The PDK used here is ASAP7 with modified .lib files: the timing, capacitance and power values were changed, while the .lef, .gds and wire RC files are unchanged. All results below are for the modified .lib, and differ from what the original PDK gives.

<file path="config.mk">
export PLATFORM = asap7
export DESIGN_NAME = flash_port_arbiter
export DESIGN_NICKNAME = d
export VERILOG_FILES = /design/src/rtl/flash_port_arbiter.sv
export SDC_FILE = /design/constraint.sdc
export NUM_CORES = 1
export LEC_CHECK = 0
export ABC_AREA = 1
export ABC_CLOCK_PERIOD_IN_PS = 150
export BC_NLDM_LIB_FILES = /design/modified/asap7sc7p5t_AO_RVT_FF_nldm_211120.lib /design/modified/asap7sc7p5t_INVBUF_RVT_FF_nldm_220122.lib /design/modified/asap7sc7p5t_OA_RVT_FF_nldm_211120.lib /design/modified/asap7sc7p5t_SIMPLE_RVT_FF_nldm_211120.lib /design/modified/asap7sc7p5t_SEQ_RVT_FF_nldm_220123.lib
export BUFFER_PORTS_ARGS = -buffer_cell BUFx2_ASAP7_75t_R
export CAP_MARGIN = 20
export CORE_MARGIN = 2
export CORE_UTILIZATION = 30
export CORNER = BC
export CTS_BUF_LIST = BUFx2_ASAP7_75t_R BUFx4_ASAP7_75t_R BUFx8_ASAP7_75t_R
export DETAILED_ROUTE_END_ITERATION = 8
export GPL_TIMING_DRIVEN = 0
export PLACE_DENSITY = 0.58
export REMOVE_ABC_BUFFERS = 1
export SLEW_MARGIN = 25
export SYNTH_ARGS = -nofsm -noshare
export SYNTH_HDL_FRONTEND = slang
export SYNTH_SLANG_ARGS = --single-unit
</file>
<file path="constraint.sdc">
# times in ps, capacitances in fF
create_clock -name wb_clk_i -period 150 [get_ports wb_clk_i]
set_input_delay 22.5 -clock wb_clk_i [delete_from_list [all_inputs] [get_ports wb_clk_i]]
set_output_delay 22.5 -clock wb_clk_i [all_outputs]
set_load 5 [all_outputs]
</file>
<file path="src/rtl/flash_port_arbiter.sv">
// Two-requester QSPI pad arbiter: registered pads, chip-select guard between owners, preempt hint.
// Define FLASH_ARB_RR_EN to resolve ties toward the requester that did not own most recently.
module flash_port_arbiter #(
  parameter int GUARD_CYC = 2,
  parameter int MAX_HOLD  = 256
) (
  input  logic       wb_clk_i,
  input  logic       wb_rst_i,
  input  logic [1:0] req_i,
  output logic [1:0] gnt_o,
  output logic [1:0] preempt_o,
  input  logic       r0_sclk_i,
  input  logic       r1_sclk_i,
  input  logic       r0_cen_i,
  input  logic       r1_cen_i,
  input  logic [3:0] r0_do_i,
  input  logic [3:0] r1_do_i,
  input  logic       r0_doe_i,
  input  logic       r1_doe_i,
  input  logic [3:0] fdi_i,
  output logic [3:0] r_di_o,
  output logic       fsclk_o,
  output logic       fcen_o,
  output logic [3:0] fdo_o,
  output logic       fdoe_o,
  output logic       busy_o
);

  localparam int HW = (MAX_HOLD < 2) ? 1 : $clog2(MAX_HOLD + 1);
  localparam logic [HW-1:0] HOLD_MAX   = HW'(MAX_HOLD);
  localparam logic [3:0]    GUARD_LOAD = 4'(GUARD_CYC - 1);

  typedef enum logic [1:0] {IDLE, OWN0, OWN1, GUARD} state_t;

  state_t        r_state;
  logic [3:0]    r_guard_cnt;
  logic [HW-1:0] r_hold;
  logic [1:0]    r_gnt;
  logic [1:0]    r_preempt;
  logic          r_fsclk;
  logic          r_fcen;
  logic [3:0]    r_fdo;
  logic          r_fdoe;

  logic          w_pick_r1;
  logic          w_own1;
  logic          w_release;
  logic          w_other_req;
  logic [HW-1:0] w_hold_nxt;
  logic          w_preempt_hit;
  logic          w_own_sclk;
  logic          w_own_cen;
  logic [3:0]    w_own_do;
  logic          w_own_doe;

`ifdef FLASH_ARB_RR_EN
  logic r_last_owner;
  assign w_pick_r1 = req_i[1] & (~req_i[0] | ~r_last_owner);

  always_ff @(posedge wb_clk_i or posedge wb_rst_i) begin
    if (wb_rst_i) begin
      r_last_owner <= 1'b1;
    end else if (r_state == OWN0) begin
      r_last_owner <= 1'b0;
    end else if (r_state == OWN1) begin
      r_last_owner <= 1'b1;
    end
  end
`else
  assign w_pick_r1 = req_i[1] & ~req_i[0];
`endif

  assign w_own1      = (r_state == OWN1);
  assign w_own_sclk  = w_own1 ? r1_sclk_i : r0_sclk_i;
  assign w_own_cen   = w_own1 ? r1_cen_i  : r0_cen_i;
  assign w_own_do    = w_own1 ? r1_do_i   : r0_do_i;
  assign w_own_doe   = w_own1 ? r1_doe_i  : r0_doe_i;
  // Release only at a transaction boundary: request low while cen is already high.
  assign w_release   = ~(w_own1 ? req_i[1] : req_i[0]) & w_own_cen;
  assign w_other_req = w_own1 ? req_i[0] : req_i[1];
  assign w_hold_nxt  = (r_hold == HOLD_MAX) ? r_hold : r_hold + 1'b1;
  assign w_preempt_hit = (MAX_HOLD != 0) && (w_hold_nxt >= HOLD_MAX) && w_other_req;

  always_ff @(posedge wb_clk_i or posedge wb_rst_i) begin
    if (wb_rst_i) begin
      r_state     <= IDLE;
      r_guard_cnt <= '0;
      r_hold      <= '0;
      r_gnt       <= 2'b00;
      r_preempt   <= 2'b00;
      r_fsclk     <= 1'b0;
      r_fcen      <= 1'b1;
      r_fdo       <= 4'h0;
      r_fdoe      <= 1'b0;
    end else begin
      case (r_state)
        IDLE, GUARD: begin
          r_fsclk   <= 1'b0;
          r_fcen    <= 1'b1;
          r_fdo     <= 4'h0;
          r_fdoe    <= 1'b0;
          r_preempt <= 2'b00;
          r_hold    <= '0;
          if (r_state == GUARD && r_guard_cnt != 4'd0) begin
            r_guard_cnt <= r_guard_cnt - 4'd1;
          end else if (req_i != 2'b00) begin
            r_state <= w_pick_r1 ? OWN1 : OWN0;
            r_gnt   <= w_pick_r1 ? 2'b10 : 2'b01;
          end else begin
            r_state <= IDLE;
            r_gnt   <= 2'b00;
          end
        end
        default: begin
          if (w_release) begin
            r_state     <= GUARD;
            r_guard_cnt <= GUARD_LOAD;
            r_gnt       <= 2'b00;
            r_preempt   <= 2'b00;
            r_hold      <= '0;
            r_fsclk     <= 1'b0;
            r_fcen      <= 1'b1;
            r_fdo       <= 4'h0;
            r_fdoe      <= 1'b0;
          end else begin
            r_hold    <= w_hold_nxt;
            r_preempt <= w_own1 ? {w_preempt_hit, 1'b0} : {1'b0, w_preempt_hit};
            r_fsclk   <= w_own_sclk;
            r_fcen    <= w_own_cen;
            r_fdo     <= w_own_do;
            r_fdoe    <= w_own_doe;
          end
        end
      endcase
    end
  end

  assign gnt_o     = r_gnt;
  assign preempt_o = r_preempt;
  assign fsclk_o   = r_fsclk;
  assign fcen_o    = r_fcen;
  assign fdo_o     = r_fdo;
  assign fdoe_o    = r_fdoe;
  assign busy_o    = (r_state != IDLE);
  assign r_di_o    = fdi_i;

endmodule

</file>
<file path="asap7_excerpts/config.mk">
# Some lines of asap7/config.mk
# A value set with ?= is a default, which the design's own settings replace.
export DONT_USE_CELLS          = *x1p*_ASAP7* *xp*_ASAP7*
export DONT_USE_CELLS          += SDF* ICG*
export IO_PLACER_H             ?= M4
export IO_PLACER_V             ?= M5
export MIN_ROUTING_LAYER       ?= M2
export MIN_CLK_ROUTING_LAYER   ?= M4
export MAX_ROUTING_LAYER       ?= M7
</file>
<file path="asap7_excerpts/tech.lef">
# Some lines of asap7/lef/asap7_tech_1x_201209.lef
LAYER M1
  TYPE ROUTING ;
  DIRECTION VERTICAL ;
  PITCH 0.036 ;
  WIDTH 0.018 ;
END M1
LAYER M2
  TYPE ROUTING ;
  DIRECTION HORIZONTAL ;
  WIDTH 0.018 ;
  PITCH 0.045 0.036 ;
END M2
LAYER M3
  TYPE ROUTING ;
  DIRECTION VERTICAL ;
  PITCH 0.036 ;
  WIDTH 0.018 ;
END M3
LAYER M4
  TYPE ROUTING ;
  DIRECTION HORIZONTAL ;
  PITCH 0.048 ;
  WIDTH 0.024 ;
END M4
LAYER M5
  TYPE ROUTING ;
  DIRECTION VERTICAL ;
  PITCH 0.048 ;
  WIDTH 0.024 ;
END M5
LAYER M6
  TYPE ROUTING ;
  DIRECTION HORIZONTAL ;
  PITCH 0.064 ;
  WIDTH 0.032 ;
END M6
LAYER M7
  TYPE ROUTING ;
  DIRECTION VERTICAL ;
  PITCH 0.064 ;
  WIDTH 0.032 ;
  TYPE ROUTING ;
  DIRECTION VERTICAL ;
END M7
# Some lines of asap7/lef/asap7sc7p5t_28_R_1x_220121a.lef
SITE asap7sc7p5t
  CLASS CORE ;
  SIZE 0.054 BY 0.270 ;
END asap7sc7p5t
</file>
<file path="asap7_excerpts/setRC.tcl">
# Some lines of asap7/setRC.tcl
# Resistance in kohm and capacitance in fF, per um of wire. Final timing uses extracted values instead.
set_layer_rc -layer M2 -resistance 4.62311E-02 -capacitance 1.84542E-01
set_layer_rc -layer M3 -resistance 3.63251E-02 -capacitance 1.53955E-01
set_layer_rc -layer M4 -resistance 2.03083E-02 -capacitance 1.89434E-01
set_layer_rc -layer M5 -resistance 1.93005E-02 -capacitance 1.71593E-01
set_layer_rc -layer M6 -resistance 1.18619E-02 -capacitance 1.76146E-01
set_layer_rc -layer M7 -resistance 1.25311E-02 -capacitance 1.47030E-01
set_wire_rc -signal -resistance 3.23151E-02 -capacitance 1.73323E-01
set_wire_rc -clock -resistance 5.13971E-02 -capacitance 1.44549E-01
</file>
<file path="asap7_excerpts/modified/cells.lib">
/* Modified .lib (not the original ASAP7 values) */
/* Excerpt of the modified library that the flow read. Cells: for some kinds of gate, the type with
   the most total area after synthesis of the first run. It also covers part of the worst setup path
   after layout of the first run. Some of that path's arcs have their delay table, with only the
   index points near the path's slews and loads. Further tables are examples, with their first few
   index points only. All files have the units and conditions of the first. Other cells, attributes
   and tables are omitted. */
/* /design/modified/asap7sc7p5t_AO_RVT_FF_nldm_211120.lib (modified) */
library (asap7sc7p5t_AO_RVT_FF_nldm_211120) {
  delay_model : table_lookup;
  capacitive_load_unit (1,ff);
  leakage_power_unit : "1pW";
  time_unit : "1ps";
  voltage_unit : "1V";
  nom_voltage : 0.77;
  lu_table_template (delay_template_7x7_x1) {
    variable_1 : input_net_transition;
    variable_2 : total_output_net_capacitance;
  }
  cell (AO21x1_ASAP7_75t_R) {
    area : 0.08748;
    leakage_power () {
      value : 74.6337;
    }
    pin (Y) {
      direction : output;
      function : "(A1 * A2) + (B)";
      timing () {
        related_pin : "A1";
        timing_sense : positive_unate;
        timing_type : combinational;
        cell_rise (delay_template_7x7_x1) {
          index_1 ("5, 10, 20");
          index_2 ("0.72, 1.44, 2.88");
          values ( \
            "14.1513, 16.7619, 21.438", \
            "15.159, 17.7738, 22.4436", \
            "16.8273, 19.49, 24.2095" \
          );
        }
      }
    }
    pin (A1) {
      direction : input;
      capacitance : 0.76881;
      rise_capacitance : 0.76881;
      fall_capacitance : 0.75838;
    }
    pin (A2) {
      direction : input;
      capacitance : 0.786375;
      rise_capacitance : 0.786375;
      fall_capacitance : 0.786161;
    }
    pin (B) {
      direction : input;
      capacitance : 0.786734;
      rise_capacitance : 0.777254;
      fall_capacitance : 0.786734;
    }
  }
}
/* /design/modified/asap7sc7p5t_INVBUF_RVT_FF_nldm_220122.lib (modified) */
library (asap7sc7p5t_INVBUF_RVT_FF_nldm_211120) {
  lu_table_template (delay_template_7x7_x1) {
    variable_1 : input_net_transition;
    variable_2 : total_output_net_capacitance;
  }
  power_lut_template (power_template_7x7_x1) {
    variable_1 : input_transition_time;
    variable_2 : total_output_net_capacitance;
  }
  cell (BUFx2_ASAP7_75t_R) {
    area : 0.0729;
    leakage_power () {
      value : 84.3692;
    }
    pin (Y) {
      direction : output;
      function : "A";
    }
    pin (A) {
      direction : input;
      capacitance : 0.530879;
      rise_capacitance : 0.530879;
      fall_capacitance : 0.53057;
    }
  }
  cell (BUFx3_ASAP7_75t_R) {
    area : 0.08748;
    pin (Y) {
      direction : output;
      function : "A";
      timing () {
        related_pin : "A";
        timing_sense : positive_unate;
        timing_type : combinational;
        cell_fall (delay_template_7x7_x1) {
          index_1 ("5, 10, 20, 40");
          index_2 ("1.44, 2.88, 5.76");
          values ( \
            "9.98375, 11.3043, 13.5317", \
            "11.3071, 12.6287, 14.8505", \
            "13.8363, 15.1547, 17.3807", \
            "17.5947, 19.0187, 21.3435" \
          );
        }
      }
    }
    pin (A) {
      direction : input;
      capacitance : 0.638032;
      rise_capacitance : 0.637897;
      fall_capacitance : 0.638032;
    }
  }
  cell (BUFx6f_ASAP7_75t_R) {
    area : 0.1458;
    pin (Y) {
      direction : output;
      function : "A";
      timing () {
        related_pin : "A";
        timing_sense : positive_unate;
        timing_type : combinational;
        cell_fall (delay_template_7x7_x1) {
          index_1 ("5, 10, 20, 40");
          index_2 ("2.88, 5.76, 11.52, 23.04");
          values ( \
            "9.56292, 10.9003, 13.1476, 17.1344", \
            "10.9594, 12.287, 14.5509, 18.5296", \
            "13.4813, 14.8295, 17.0519, 21.0284", \
            "17.1009, 18.5238, 20.8493, 24.9116" \
          );
        }
      }
    }
    pin (A) {
      direction : input;
      capacitance : 1.22651;
      rise_capacitance : 1.22651;
      fall_capacitance : 1.22325;
    }
  }
  cell (INVx1_ASAP7_75t_R) {
    area : 0.04374;
    leakage_power () {
      value : 40.1179;
    }
    pin (Y) {
      direction : output;
      function : "!A";
      internal_power () {
        related_pin : "A";
        rise_power (power_template_7x7_x1) {
          index_1 ("5, 10, 20");
          index_2 ("0.72, 1.44");
          values ( \
            "0.174848, 0.180077", \
            "0.168348, 0.171496", \
            "0.170619, 0.171848" \
          );
        }
      }
    }
    pin (A) {
      direction : input;
      capacitance : 0.656367;
      rise_capacitance : 0.656331;
      fall_capacitance : 0.656367;
    }
  }
  cell (INVx4_ASAP7_75t_R) {
    area : 0.08748;
    pin (Y) {
      direction : output;
      function : "!A";
      timing () {
        related_pin : "A";
        timing_sense : negative_unate;
        timing_type : combinational;
        cell_rise (delay_template_7x7_x1) {
          index_1 ("5, 10, 20");
          index_2 ("2.88, 5.76");
          values ( \
            "3.57635, 4.98947", \
            "4.58859, 6.23666", \
            "6.02435, 8.17862" \
          );
        }
      }
    }
    pin (A) {
      direction : input;
      capacitance : 2.48957;
      rise_capacitance : 2.48957;
      fall_capacitance : 2.48603;
    }
  }
}
/* /design/modified/asap7sc7p5t_OA_RVT_FF_nldm_211120.lib (modified) */
library (asap7sc7p5t_OA_RVT_FF_nldm_211120) {
  lu_table_template (delay_template_7x7_x1) {
    variable_1 : input_net_transition;
    variable_2 : total_output_net_capacitance;
  }
  cell (OAI21x1_ASAP7_75t_R) {
    area : 0.11664;
    leakage_power () {
      value : 59.5235;
    }
    pin (Y) {
      direction : output;
      function : "(!A1 * !A2) + (!B)";
      timing () {
        related_pin : "A1";
        timing_sense : negative_unate;
        timing_type : combinational;
        cell_fall (delay_template_7x7_x1) {
          index_1 ("5, 10, 20, 40");
          index_2 ("1.44, 2.88, 5.76");
          values ( \
            "8.24387, 11.5817, 18.121", \
            "9.26974, 12.6821, 19.2621", \
            "10.7228, 14.6118, 21.4195", \
            "12.8971, 17.4568, 25.3126" \
          );
        }
      }
      timing () {
        related_pin : "A2";
        timing_sense : negative_unate;
        timing_type : combinational;
        cell_fall (delay_template_7x7_x1) {
          index_1 ("5, 10, 20");
          index_2 ("1.44, 2.88");
          values ( \
            "8.61658, 11.9053", \
            "9.74385, 13.05", \
            "11.4742, 15.1037" \
          );
        }
      }
    }
    pin (A1) {
      direction : input;
      capacitance : 1.20203;
      rise_capacitance : 1.20203;
      fall_capacitance : 1.18817;
    }
    pin (A2) {
      direction : input;
      capacitance : 1.04655;
      rise_capacitance : 1.04528;
      fall_capacitance : 1.04655;
    }
    pin (B) {
      direction : input;
      capacitance : 1.33752;
      rise_capacitance : 1.33692;
      fall_capacitance : 1.33752;
    }
  }
}
/* /design/modified/asap7sc7p5t_SIMPLE_RVT_FF_nldm_211120.lib (modified) */
library (asap7sc7p5t_SIMPLE_RVT_FF_nldm_250407) {
  lu_table_template (delay_template_7x7) {
    variable_1 : input_net_transition;
    variable_2 : total_output_net_capacitance;
  }
  power_lut_template (power_template_7x7) {
    variable_1 : input_transition_time;
    variable_2 : total_output_net_capacitance;
  }
  cell (AND3x4_ASAP7_75t_R) {
    area : 0.20412;
    cell_leakage_power : 99.3885;
    leakage_power () {
      value : 99.3885;
    }
    pin (Y) {
      direction : output;
      function : "(A * B * C)";
      timing () {
        related_pin : "A";
        timing_sense : positive_unate;
        timing_type : combinational;
        cell_rise (delay_template_7x7) {
          index_1 ("5, 10");
          index_2 ("2.88, 5.76, 11.52");
          values ( \
            "18.9065, 21.8589, 26.7602", \
            "20.2761, 23.2272, 28.1232" \
          );
        }
      }
    }
    pin (A) {
      direction : input;
      capacitance : 1.36743;
      rise_capacitance : 1.36487;
      fall_capacitance : 1.36743;
    }
    pin (B) {
      direction : input;
      capacitance : 1.31129;
      rise_capacitance : 1.31129;
      fall_capacitance : 1.27062;
    }
    pin (C) {
      direction : input;
      capacitance : 1.356;
      rise_capacitance : 1.356;
      fall_capacitance : 1.31393;
    }
  }
  cell (NAND2x1_ASAP7_75t_R) {
    area : 0.08748;
    cell_leakage_power : 70.1019;
    leakage_power () {
      value : 70.1019;
    }
    pin (Y) {
      direction : output;
      function : "(!A) + (!B)";
      timing () {
        related_pin : "A";
        timing_sense : negative_unate;
        timing_type : combinational;
        cell_rise (delay_template_7x7) {
          index_1 ("5, 10");
          index_2 ("0.72, 1.44");
          values ( \
            "6.82435, 8.58634", \
            "8.2667, 10.0392" \
          );
        }
      }
      internal_power () {
        related_pin : "B";
        rise_power (power_template_7x7) {
          index_1 ("5, 10, 20");
          index_2 ("0.72, 1.44");
          values ( \
            "0.227913, 0.249183", \
            "0.20787, 0.226324", \
            "0.200784, 0.211824" \
          );
        }
      }
    }
    pin (A) {
      direction : input;
      capacitance : 1.21925;
      rise_capacitance : 1.21925;
      fall_capacitance : 1.1812;
    }
    pin (B) {
      direction : input;
      capacitance : 1.22102;
      rise_capacitance : 1.2192;
      fall_capacitance : 1.22102;
    }
  }
  cell (NOR2x1_ASAP7_75t_R) {
    area : 0.08748;
    cell_leakage_power : 44.4967;
    leakage_power () {
      value : 44.4967;
    }
    pin (Y) {
      direction : output;
      function : "(!A * !B)";
      timing () {
        related_pin : "A";
        timing_sense : negative_unate;
        timing_type : combinational;
        cell_rise (delay_template_7x7) {
          index_1 ("5, 10");
          index_2 ("0.72, 1.44");
          values ( \
            "7.07036, 9.03887", \
            "8.34035, 10.3717" \
          );
        }
      }
    }
    pin (A) {
      direction : input;
      capacitance : 0.91513;
      rise_capacitance : 0.88431;
      fall_capacitance : 0.91513;
    }
    pin (B) {
      direction : input;
      capacitance : 0.92752;
      rise_capacitance : 0.92752;
      fall_capacitance : 0.925873;
    }
  }
  cell (OR4x1_ASAP7_75t_R) {
    area : 0.10206;
    cell_leakage_power : 43.0228;
    leakage_power () {
      value : 43.0228;
    }
    pin (Y) {
      direction : output;
      function : "(A) + (B) + (C) + (D)";
      timing () {
        related_pin : "A";
        timing_sense : positive_unate;
        timing_type : combinational;
        cell_rise (delay_template_7x7) {
          index_1 ("5, 10");
          index_2 ("0.72, 1.44");
          values ( \
            "11.4788, 13.8488", \
            "13.1189, 15.4918" \
          );
        }
      }
    }
    pin (A) {
      direction : input;
      capacitance : 0.558391;
      rise_capacitance : 0.558391;
      fall_capacitance : 0.557073;
    }
    pin (B) {
      direction : input;
      capacitance : 0.521598;
      rise_capacitance : 0.511822;
      fall_capacitance : 0.521598;
    }
    pin (C) {
      direction : input;
      capacitance : 0.520484;
      rise_capacitance : 0.509716;
      fall_capacitance : 0.520484;
    }
    pin (D) {
      direction : input;
      capacitance : 0.535877;
      rise_capacitance : 0.52417;
      fall_capacitance : 0.535877;
    }
  }
  cell (TIEHIx1_ASAP7_75t_R) {
    area : 0.04374;
    cell_leakage_power : 0.588095;
    leakage_power () {
      value : 0.588095;
    }
    pin (H) {
      direction : output;
      function : "1";
    }
  }
}
/* /design/modified/asap7sc7p5t_SEQ_RVT_FF_nldm_220123.lib (modified) */
library (asap7sc7p5t_SEQ_RVT_FF_nldm_220123) {
  lu_table_template (delay_template_7x7) {
    variable_1 : input_net_transition;
    variable_2 : total_output_net_capacitance;
  }
  power_lut_template (passive_power_template_7x1) {
    variable_1 : input_transition_time;
  }
  cell (DFFASRHQNx1_ASAP7_75t_R) {
    area : 0.37908;
    leakage_power () {
      value : 179.231;
    }
    pin (QN) {
      direction : output;
      function : "IQN";
      timing () {
        related_pin : "CLK";
        timing_sense : non_unate;
        timing_type : rising_edge;
        cell_fall (delay_template_7x7) {
          index_1 ("20, 40");
          index_2 ("0.72, 1.44");
          values ( \
            "37.5883, 41.192", \
            "41.4063, 45.007" \
          );
        }
      }
    }
    pin (CLK) {
      direction : input;
      capacitance : 0.452837;
      rise_capacitance : 0.452837;
      fall_capacitance : 0.452662;
      internal_power () {
        when : "(!D * !RESETN * !SETN * !QN)";
        rise_power (passive_power_template_7x1) {
          index_1 ("5, 10, 20");
          values ( \
            "0.36126, 0.356033, 0.35097" \
          );
        }
      }
    }
    pin (D) {
      direction : input;
      capacitance : 0.561086;
      rise_capacitance : 0.561086;
      fall_capacitance : 0.55846;
    }
    pin (RESETN) {
      direction : input;
      capacitance : 0.722618;
      rise_capacitance : 0.722618;
      fall_capacitance : 0.720273;
    }
    pin (SETN) {
      direction : input;
      capacitance : 1.04801;
      rise_capacitance : 1.0459;
      fall_capacitance : 1.04801;
    }
    ff (IQN,IQNN) {
      clear : "!SETN";
      clocked_on : "CLK";
      next_state : "!D";
      preset : "!RESETN";
    }
  }
}
</file>
The following results are with the modified .lib, not the original.
; ---- The excerpt's cells in the synthesized netlist of the first run
[synth_cells_by_type]
columns = cell_type, n, area_um2
row1 = DFFASRHQNx1, 26, 9.856
row2 = NAND2x1, 34, 2.974
row3 = INVx1, 31, 1.356
row4 = NOR2x1, 15, 1.312
row5 = OAI21x1, 9, 1.050
row6 = AND3x4, 4, 0.816
row7 = AO21x1, 8, 0.700
row8 = BUFx2, 6, 0.437
row9 = BUFx6f, 2, 0.292
row10 = OR4x1, 1, 0.102
row11 = BUFx3, 1, 0.087
row12 = TIEHIx1, 1, 0.044
row13 = other types (11), 44, 5.570
row14 = all cells, 182, 24.596

; ---- Cell delays on the worst setup path of the routed design of the first run
; With extracted wires. A load is pins plus wire; the timer also models wire resistance, so a delay can differ from the table's value at that load.
[layout_path_start]
path_type = register to register
launch_clk_at_ps = 29.1
[layout_arcs]
columns = cell_type, pins, edge_in_out, input_wire_delay_ps, input_transition_ps, fanout, load_cap_fF, arc_delay_ps
row1 = DFFASRHQNx1, CLK -> QN, rise -> fall, 0.0, 26.0, 1, 0.80, 39.1
row2 = BUFx3, A -> Y, fall -> fall, 0.1, 13.5, 4, 4.03, 14.1
row3 = BUFx6f, A -> Y, fall -> fall, 0.7, 9.2, 5, 7.57, 12.5
row4 = INVx4, A -> Y, fall -> rise, 0.6, 8.7, 2, 2.34, 4.0
row5 = OAI21x1, A2 -> Y, rise -> fall, 0.1, 4.5, 1, 1.52, 8.6
row6 = NAND2x1, B -> Y, fall -> rise, 0.2, 14.0, 2, 2.21, 11.6
row7 = OAI21x1, A1 -> Y, rise -> fall, 0.2, 16.5, 4, 4.72, 18.1
row8 = BUFx6f, A -> Y, fall -> fall, 0.2, 29.8, 3, 6.09, 16.5
row9 = NAND2x2, B -> Y, fall -> rise, 0.8, 8.4, 2, 2.51, 7.9
row10 = NAND2x1, A -> Y, rise -> fall, 0.1, 11.3, 1, 1.26, 7.0
row11 = NAND2x1, A -> Y, fall -> rise, 0.1, 8.6, 1, 0.79, 8.0
[layout_capture]
t_arrival_ps = 179.7
required_ps = 168.9
slack_ps = -10.8

The following results are with the modified .lib, not the original.
==> summary.md, run 1 <==
| Metric | Value |
|---|---|
| Sw frac | 46.03% |
| Post-route ant nets | 0 |
| Pleak | 0.01736 uW |
| Flop pwr share | 21.1% |
| CP Capture Type | flip-flop |
| Global-route wire length before repair | 760 microns |
| Synthesized instance count | 182 |
| TritonRoute pass-1 iters | 3 |
| Vias per inst | 5.015 |
| IO buf count | 29 |
| TritonCTS clock tree | built |
| Mean Syn Cell Area | 0.1351 sq um |
| Hpwl dp | 326.6 microns |
| Seq/Total Area, Yosys | 40.07% |
| M3 WL post-DR | 237 microns |
| Pwr Density | 50440 nW/um^2 |
| Hold Path Class | in -> reg |
| Top Ports | 38 |
| Tcrit/Tclk final | 107.2% |
| Mapped cell area | 24.60 sq um |
| Clock share of power | 6.2% |
| Nets@finish | 299 |
| Full die area | 170.4 sq um |
| Slowest-stage cell, CP | DFFASRHQNx1 |
| Maximum root-to-sink buffer count | 2 |
| Max-Slew Margin vs Limit | 65.89% |
| Critical Path RT | 169 ps |
| Violated checks | setup timing |
| Root Buffer | BUFx2 |
| Antenna Cells | 0 |
| Vias in the first global route | 1674 |
| CP max stage delay | 39 ps |
| Switching power | 802.6 uW |
| Row count | 32 |
| CTS sink cnt | 26 |
| Worst-path clk slew | 26 ps |
| Max_cap viols | 0 |
| Final wirelength | 480 microns |
| CTS Buf Count | 3 |
| Worst skew pair latency | 30 ps |
| Comb pwr share | 72.8% |
| Adder-Cell Fraction of Synth Area | 0% |
| Largest family of logic cells by synthesized area | simple AND/OR/NAND/NOR gates |
| DRC viols | 0 |
| Run status | complete, but fails checks |
| Clock Skew | 3.008 ps |
| Startpoint types | flip-flop |
| Most used cell, CP | NAND2x1 |
| Crit-path cells | BUFx3 > BUFx6f > INVx4 > OAI21x1 > NAND2x1 > OAI21x1 > BUFx6f > NAND2x2 > NAND2x1 > NAND2x1 |
| H-tree Lvls | 1 |
| M2 WL | 194 microns |
| XOR/XNOR Fraction of Synth Area | 0% |
| Die width | 13.05 microns |
| Simple-gate portion of the synthesized area | 41.73% |
| Crit Path Category | reg -> reg |
| Final WS setup | -10.76 ps |
| M4 WL post-DR | 24 microns |
| Starting Density | 31.76% |
| RD Place Congestion | 0.5254 |
| Fmax | 6.220 GHz |
| Post-synthesis compound-gate area fraction | 7.113% |
| Total GRT Usage | 3.402% |
| Dpl ws | -106.2 ps |
| Core Region | 77.45 sq um |
| Iter 0 DRT Violations | 14 |
| Die height | 13.05 microns |
| Setup TNS Final | -116.4 ps |
| P&R area growth vs syn | 40.55% |
| Wire per inst | 1.412 microns |
| Worst VDD drop | 13.59 mV |
| GR Overflow Total | 0 |
| Design internal power | 941.1 uW |
| Layout cell share with drive strength beyond 1 | 39.49% |
| Min Clock Period, post-route | 160.8 ps |
| DR vias | 1705 |
| Fillers | 389 |
| Netlist cell types | 23 |
| Slew @ Worst Pin | 109.2 ps |
| RSZ-0062 raised after global routing | true |
| Pin count of the biggest net entering global routing | 27 |
| YS warnings | 1 |
| Worst-path fanout max | 5 |
| Fin. Hold Viols | 0 |
| CP arrival | 180 ps |
| Finished Layout Cells | 340 |
| Final total power | 1744 uW |
| Yosys reg bits | 26 |
| Final setup fails | 22 |
| Placed instance count | 290 |
| Fin. max-slew vios | 0 |
## critical path: cells and delay by family (launching register included)
kind | cells | cell delay [ps]
buffers and inverters | 4 | 47
flip-flops | 1 | 39
AND/OR/NAND/NOR | 4 | 34
AO/OA/AOI/OAI | 2 | 27
## sequential cells by signal, summed over array words and instances (netlist names)
register / flops
fdo_o: 4
r_guard_cnt: 4
fsclk_o: 1
preempt_o: 2
r_hold: 9
fdoe_o: 1
r_state: 2
fcen_o: 1
gnt_o: 2
## synth_stat cells
cell	count	share of area (%)
AND3x1	9	3.2
BUFx2	6	1.8
BUFx12f	1	1.1
INVx3	1	0.30
INVx1	31	5.5
AO21x1	8	2.8
TIEHIx1	1	0.18
NAND2x1	34	12
OR4x1	1	0.41
INVx2	3	0.71
BUFx3	1	0.36
OR3x1	1	0.36
NOR2x2	2	1.2
AND2x4	3	1.8
NAND3x1	13	8.5
NOR2x1	15	5.3
NAND2x2	2	1.2
AND2x2	5	1.8
DFFASRHQNx1	26	40
BUFx6f	2	1.2
OAI21x1	9	4.3
NOR3x1	4	2.6
AND3x4	4	3.3
## cells by family after synthesis
| group | count (synthesis) |
|---|---|
| and+or+nand+nor | 93 |
| buffers and inverters | 45 |
| DFF | 26 |
| AOI/OAI and AO/OA | 17 |
| other | 1 |
## metrics by stage
stage | area [sq um] | hold WS (ps) | util [%]
floorplan | 24.61 | 24.37 | -
global placement | 28.59 | 35.71 | 36.92
detailed placement | 28.59 | 36.42 | 36.92
CTS | 32.50 | 3.369 | 41.96
global route | 34.57 | 3.681 | 44.63
finish | 34.57 | 4.429 | 44.63
## layout make-up
cell class	count	area [sq um]	share of cell area, %
multi-input cells	110	12.93	37.41
flip-flops and latches	26	9.856	28.51
repair buffers	74	6.707	19.40
well taps	64	1.866	5.399
inverters	35	1.691	4.892
tie cells	26	1.137	3.290
clock buffers	3	0.2187	0.6326
repair inverters	1	0.08748	0.2531
clock inverters	1	0.07290	0.2109
## power by group through the flow
stage               Clock, uW  Combinational (uW)  Sequential, uW
floorplan                   0                 670             416
global placement            0                 776             423
detailed placement          0                 782             423
CTS                       111                1140             368
global route              118                1320             372
finish                    107                1270             368
## worst paths after layout
path / endpoint / cells past startpoint / from / slack [ps]
setup / recovery: gnt_o[0] / 10 / r_state[0] / -11
hold / removal: preempt_o[1] / 3 / req_i[0] / 4
setup reg to reg: gnt_o[0] / 10 / r_state[0] / -11
hold reg to reg: r_guard_cnt[3] / 1 / r_guard_cnt[3] / 37
max in group asynchronous: fcen_o / 2 / wb_rst_i / 95
min in group asynchronous: fsclk_o / 2 / wb_rst_i / 13
## layout by cell type (no fill, tap or decap), drive strengths merged
cell type  count
BUF           77
INV           37
NAND2         36
DFFASRHQN     26
TIEHI         26
NOR2          17
NAND3         13
AND3          13
OAI21          9
AO21           8
AND2           8
NOR3           4
OR3            1
OR4            1
## layer usage
metal / global-route usage [%] / vias to the layer above
M1: - / 709
M2: 7.389 / 917
M3: 6.864 / 51
M4: 1.255 / 24
M5: 0.8974 / 4
M6: 0.1470 / 0
M7: 0 / -
## repair_timing
item / in CTS / in global routing
hold buffers: 0 / 0
gates cloned: 1 / 0
pin swaps: 12 / 12
setup endpoints to repair: 27 / 26
setup buffers: 28 / 17
resized for setup: 19 / 9
Power figures use the tool's default switching activity.
==> run 2, diff against run 1 <==
==> constraint.sdc (replaced) <==
# times in ps, capacitances in fF
create_clock -name wb_clk_i -period 150 [get_ports wb_clk_i]
set_input_delay 15 -clock wb_clk_i [delete_from_list [all_inputs] [get_ports wb_clk_i]]
set_output_delay 15 -clock wb_clk_i [all_outputs]
set_load 5 [all_outputs]
The following results are with the modified .lib, not the original.
==> run 2 against run 1 <==
The flow still finishes with violations (setup timing). Via count is 1.3% lower. Critical path depth stayed put. Sequential cell count stayed put. Die area stayed put. Cell count is 2.1% lower. Combinational power is 6% lower. Sequential power hardly changed. Largest power group unchanged.
==> summary.md, run 2 (synthesized netlist as in run 1, its figures left out) <==
| Metric | Value |
|---|---|
| Worst-path fanout max | 5 (unchanged) |
| Flop pwr share | 22.1% (+1.0 points) |
| Pwr Density | 49540 nW/um^2 (-1.8%) |
| TritonCTS clock tree | built |
| Finished Layout Cells | 333 (-2.1%) |
| Area of the multi-input gates | 12.76 sq um (-1.4%) |
| Tcrit/Tclk final | 106.4% (-0.73 points) |
| Total GRT Usage | 3.410% (+0.0082 points) |
| Clock Skew | 3.612 ps (+0.6043 ps) |
| Vias in the first global route | 1672 (-0.12%) |
| Final WS setup | -9.668 ps (+1.093 ps) |
| Max-Slew Margin vs Limit | 65.95% (about the same) |
| Maximum root-to-sink buffer count | 2 (unchanged) |
| CP max stage delay | 43 ps (+3 ps) |
| Placed cell area | 28.59 sq um (unchanged) |
| Full die area | 170.4 sq um (unchanged) |
| Fin. Hold Viols | 0 (unchanged) |
| Root Buffer | BUFx2 |
| Comb pwr share | 71.4% (-1.4 points) |
| Clock share of power | 6.5% (+0.3 points) |
| Max reg flops | 9 (unchanged) |
| Layout cell share with drive strength beyond 1 | 37.92% (-1.6 points) |
| P&R area growth vs syn | 36.81% |
| Commonest non-fill, non-tap cells in the layout | 33 x NAND2x1, 32 x BUFx2, 30 x INVx1, 29 x BUFx3 |
| Global-route wire length before repair | 762 microns (+0.26%) |
| Slew @ Worst Pin | 109.0 ps (-0.1837 ps) |
| Dpl ws | -106.2 ps (unchanged) |
| Critical Path RT | 169 ps (about the same) |
| Iter 0 DRT Violations | 21 (+7) |
| Worst skew pair latency | 31 ps (about the same) |
| Fin. max-slew vios | 0 (unchanged) |
| Startpoint types | flip-flop |
| Die height | 13.05 microns (unchanged) |
| Fin area | 33.65 sq um (-2.7%) |
| Pleak | 0.01656 uW (-4.6%) |
| Vias per inst | 5.054 (+0.78%) |
| TritonRoute pass-1 iters | 3 (unchanged) |
| CP arrival | 179 ps (about the same) |
| Most used cell, CP | BUFx6f |
| H-tree Lvls | 1 (unchanged) |
| Violated checks | setup timing |
| Sw frac | 46.97% (+0.94 points) |
| Crit Path Category | reg -> reg |
| CP delay by family, top | buffers and inverters |
| DR vias | 1683 (-1.3%) |
| Reg area | 9.856 sq um (unchanged) |
| GR Overflow Total | 0 (unchanged) |
| CTS sink cnt | 26 (unchanged) |
| Nets@finish | 292 (-2.3%) |
| Worst VDD drop | 12.92 mV (-4.9%) |
| Row count | 32 (unchanged) |
| Slowest-stage cell, CP | DFFASRHQNx1 |
| Max_cap viols | 0 (unchanged) |
| Run status | complete, but fails checks |
| Starting Density | 31.76% (unchanged) |
| IO buf count | 29 (unchanged) |
| Switching power | 783.1 uW (-2.4%) |
| Wire per inst | 1.405 microns (-0.45%) |
| Die width | 13.05 microns (unchanged) |
| Placed instance count | 290 (unchanged) |
| Antenna Cells | 0 (unchanged) |
| Top Ports | 38 (unchanged) |
| Post-route ant nets | 0 (unchanged) |
| Largest Register | r_hold |
| Most common cell after layout, fill and taps aside | NAND2x1 |
| CP Capture Type | flip-flop |
| CP Buf/Inv Count | 6 (+2) |
| Fmax | 6.263 GHz (+0.68%) |
| Design internal power | 884.1 uW (-6.1%) |
| Final wirelength | 468 microns (-2.5%) |
| Final setup fails | 20 (-9.1%) |
| Hpwl dp | 326.6 microns (unchanged) |
| RSZ-0062 raised after global routing | true |
| Crit-path cells | BUFx3 > BUFx6f > NAND2x2 > INVx2 > NOR2x2 > OAI21x1 > BUFx6f > BUFx6f > INVx5 > AND2x2 |
| Min Clock Period, post-route | 159.7 ps (-1.093 ps) |
| Pin count of the biggest net entering global routing | 27 (unchanged) |
| Core Region | 77.45 sq um (unchanged) |
| WHS | 5.122 ps (+0.6927 ps) |
| Hold Path Class | in -> async |
| RD Place Congestion | 0.5254 (unchanged) |
| Fillers | 394 (+1.3%) |
| CTS Buf Count | 3 (unchanged) |
| Worst-path clk slew | 27 ps (about the same) |
| DRC viols | 0 (unchanged) |
## run 2: worst register-to-register path: cells and delay by family, from the launching register on
| family | cells | stage delay [ps] |
|---|---|---|
| AOI/OAI and AO/OA | 1 | 16 |
| buffers and inverters | 6 | 61 |
| DFF | 1 | 43 |
| and+or+nand+nor | 3 | 29 |
## run 2: final timing paths
path	cells past startpoint	endpoint	startpoint	slack (ps)
worst max-delay path	10	fdoe_o	r_state[1]	-10
worst min-delay path	2	fsclk_o	wb_rst_i	5
worst max register to register	10	fdoe_o	r_state[1]	-10
worst min register to register	1	r_guard_cnt[3]	r_guard_cnt[3]	37
max in group asynchronous	2	fcen_o	wb_rst_i	104
min in group wb_clk_i	4	preempt_o[1]	req_i[0]	6
## run 2: final cells by class
cell class / count / share of cell area, %
multi-input cells: 110 / 37.91
flip-flops and latches: 26 / 29.29
repair buffers: 67 / 17.63
well taps: 64 / 5.546
inverters: 35 / 5.069
tie cells: 26 / 3.380
clock buffers: 3 / 0.6499
repair inverters: 1 / 0.3033
clock inverters: 1 / 0.2166
## run 2: timing repair
action                                 in CTS  in global routing
endpoints found under the hold margin       1                  0
setup buffers                              28                  9
hold buffers                                1                  0
cloned                                      1                  0
setup endpoints to repair                  27                 26
gates resized for setup                    16                  8
pin swaps                                  12                 10
## run 2: power by group through the flow
stage                     clock, uW  sequential, uW  combinational [uW]
final                           108             368                1190
after global routing            118             372                1240
after CTS                       111             368                1130
after detailed placement          0             423                 782
after global placement            0             423                 776
after floorplan                   0             416                 670
## run 2: routing by layer
layer / wire length, microns / part of all wire [%] / vias up / track usage (%)
M7: 0 / 0 / - / 0
M6: 0 / 0 / 0 / 0.1470
M5: 24 / 5.1 / 4 / 0.9217
M4: 23 / 4.9 / 24 / 1.255
M3: 230 / 49 / 52 / 6.900
M2: 189 / 40 / 908 / 7.368
M1: - / - / 695 / -
## run 2: metrics by stage
step / power [uW] / util (%) / setup TNS (ps)
6_report: 1667 / 43.45 / -106.5
5_1_grt: 1734 / 43.45 / -265.7
4_1_cts: 1613 / 41.96 / -90.24
3_5_place_dp: 1205 / 36.92 / -2116
3_3_place_gp: 1199 / 36.92 / -2074
2_1_floorplan: 1086 / - / -1626
==> run 3, diff against run 2 <==
--- a/config.mk
+++ b/config.mk
@@ -15,8 +15,6 @@
 export CORNER = BC
 export CTS_BUF_LIST = BUFx2_ASAP7_75t_R BUFx4_ASAP7_75t_R BUFx8_ASAP7_75t_R
 export DETAILED_ROUTE_END_ITERATION = 8
-export GPL_TIMING_DRIVEN = 0
-export PLACE_DENSITY = 0.58
 export REMOVE_ABC_BUFFERS = 1
 export SLEW_MARGIN = 25
 export SYNTH_ARGS = -nofsm -noshare
The following results are with the modified .lib, not the original.
==> run 3 against run 2 <==
The run still ends with setup timing unresolved. Cell count down 0.90%. Routed wire length decreased by 3.2%. Sequential share of layout area up 0.53 points. Die area is the same. Clock power hardly changed. Sequential cell count stayed put.
==> summary.md, run 3 (synthesized netlist as in run 1, its figures left out) <==
| Metric | Value |
|---|---|
| Slowest-stage cell, CP | DFFASRHQNx1 |
| Crit Reg-Reg Startpoint | r_state[1] |
| Sw frac | 46.57% (-0.40 points) |
| Startpoint types | flip-flop |
| CP delay by family, top | flip-flops |
| Vias per inst | 5.067 (+0.25%) |
| R2R setup slack | -0.4 ps (+9 ps) |
| Full die area | 170.4 sq um (unchanged) |
| Final wirelength | 453 microns (-3.2%) |
| Most common cell after layout, fill and taps aside | BUFx2 |
| Worst Reg-to-Reg Cells | 7 (-3) |
| CP max stage delay | 47 ps (+4 ps) |
| Nets@finish | 289 (-1.0%) |
| Tcrit/Tclk final | 100.3% (-6.2 points) |
| Antenna Cells | 0 (unchanged) |
| Die width | 13.05 microns (unchanged) |
| Hold Path Class | in -> async |
| Pin count of the biggest net entering global routing | 20 (-26%) |
| IO buf count | 29 (unchanged) |
| Vias in the first global route | 1688 (+0.96%) |
| Clock Skew | 2.434 ps (-1.177 ps) |
| DRC viols | 0 (unchanged) |
| Crit-path cells | BUFx6f > NAND2x2 > INVx2 > NOR2x2 > OAI21x1 > INVx3 > AND3x4 |
| CP Launch Point | r_state[1] |
| Violated checks | setup timing |
| Crit Path Category | reg -> reg |
| Reg-to-Reg End | r_hold[3] |
| Global-route wire length before repair | 738 microns (-3.1%) |
| Post-route ant nets | 0 (unchanged) |
| CP Buf/Inv Count | 3 (-3) |
| Final total power | 1602 uW (-3.9%) |
| P&R area growth vs syn | 34.38% |
| Total GRT Usage | 3.364% (-0.046 points) |
| CP Capture Type | flip-flop |
| CP arrival | 170 ps (-9 ps) |
| Critical Path RT | 169 ps (about the same) |
| Layout cell share with drive strength beyond 1 | 36.09% (-1.8 points) |
| Worst skew pair latency | 30 ps (about the same) |
| RD Place Congestion | 0.5273 (+0.36%) |
| Comb pwr share | 70.3% (-1.1 points) |
| Wire per inst | 1.373 microns (-2.3%) |
| Design internal power | 856.0 uW (-3.2%) |
| Min Clock Period, post-route | 150.4 ps (-9.277 ps) |
| Final setup fails | 1 (-95%) |
| GR Overflow Total | 0 (unchanged) |
| TritonCTS clock tree | built |
| Commonest non-fill, non-tap cells in the layout | 34 x BUFx2, 33 x NAND2x1, 30 x INVx1, 26 x DFFASRHQNx1, 26 x TIEHIx1 |
| Fmax | 6.649 GHz (+6.2%) |
| Max-Slew Margin vs Limit | 88.74% (+23 points) |
| Fillers | 417 (+5.8%) |
| CTS Buf Count | 3 (unchanged) |
| Fin. Hold Viols | 0 (unchanged) |
| Root Buffer | BUFx2 |
| Area of the multi-input gates | 12.51 sq um (-1.9%) |
| Starting Density | 31.76% (unchanged) |
| Iter 0 DRT Violations | 51 (+140%) |
| Core Region | 77.45 sq um (unchanged) |
| RSZ-0062 raised after global routing | true |
| Setup TNS Final | -0.3910 ps (+106.1 ps) |
| Pleak | 0.01593 uW (-3.8%) |
| Switching power | 746.0 uW (-4.7%) |
| Flop pwr share | 23.0% (+0.9 points) |
| H-tree Lvls | 1 (unchanged) |
| Run status | complete, but fails checks |
| Fin. max-slew vios | 0 (unchanged) |
| Row count | 32 (unchanged) |
| Max_cap viols | 0 (unchanged) |
| Slew @ Worst Pin | 36.05 ps (-72.92 ps) |
| Maximum root-to-sink buffer count | 2 (unchanged) |
| Worst-path clk slew | 26 ps (about the same) |
| TritonRoute pass-1 iters | 4 (+1) |
| DR vias | 1672 (-0.65%) |
| Top Ports | 38 (unchanged) |
| Worst-path fanout max | 11 (+6) |
| Worst VDD drop | 9.567 mV (-26%) |
| Dpl ws | -3.818 ps (+102.4 ps) |
| Clock share of power | 6.7% (+0.2 points) |
| CTS sink cnt | 26 (unchanged) |
| Max reg flops | 9 (unchanged) |
| Hpwl dp | 373.1 microns (+14%) |
| Reg area | 9.856 sq um (unchanged) |
| Die height | 13.05 microns (unchanged) |
| Largest Register | r_hold |
| Final WS setup | -0.3910 ps (+9.277 ps) |
| Pwr Density | 48470 nW/um^2 (-2.2%) |
run 3: worst max-delay path by stage:
stage | end | depth (start not counted)
floorplan | r_hold[3] | 6
global placement | r_guard_cnt[3] | 7
detailed placement | r_guard_cnt[3] | 7
CTS | r_hold[2] | 7
global route | r_hold[3] | 7
finish | r_hold[3] | 7
run 3: area by class of cell:
class / instances / share of cell area, %
clock buffers: 3 / 0.6617
clock inverters: 1 / 0.2206
inverters: 35 / 4.940
multi-input cells: 110 / 37.85
flip-flops and latches: 26 / 29.82
well taps: 64 / 5.646
tie cells: 26 / 3.441
repair buffers: 65 / 17.42
run 3: per-stage QoR:
stage	cell area (sq um)	std cells	hold WS, ps	utilization [%]
after floorplan	24.61	197	16.87	-
after global placement	31.30	317	22.28	40.42
after detailed placement	31.30	317	22.34	40.42
after CTS	32.34	327	2.889	41.75
after global routing	33.05	330	2.888	42.68
final	33.05	330	2.934	42.68
run 3: power by group through the flow:
stage          combinational [uW]  sequential [uW]  clock (uW)
2_1_floorplan                 670              416           0
3_3_place_gp                 1030              377           0
3_5_place_dp                 1030              378           0
4_1_cts                      1090              370         113
5_1_grt                      1180              372         119
6_report                     1130              368         107
run 3: per-layer routing:
metal  up-vias  global-route usage, %  wire length [microns]
M1         689                      -                      -
M2         891                  7.275                    177
M3          59                  6.575                    216
M4          29                  1.302                     32
M5           4                  1.140                     26
M6           0                 0.1470                      0
M7           -                      0                      0
run 3: what timing repair did:
action | in CTS | in global routing
gates resized for setup | 3 | 9
setup endpoints to repair | 11 | 23
hold buffers | 3 | 0
pin swaps | 2 | 4
hold endpoints to repair | 8 | 0
setup buffers | 3 | 3
run 3: worst reg2reg max path, stage delays in order (launching register included):
cell and delay (ps):
DFFASRHQNx1 47, BUFx6f 16, NAND2x2 8, INVx2 5
NOR2x2 8, OAI21x1 17, INVx3 16, AND3x4 24
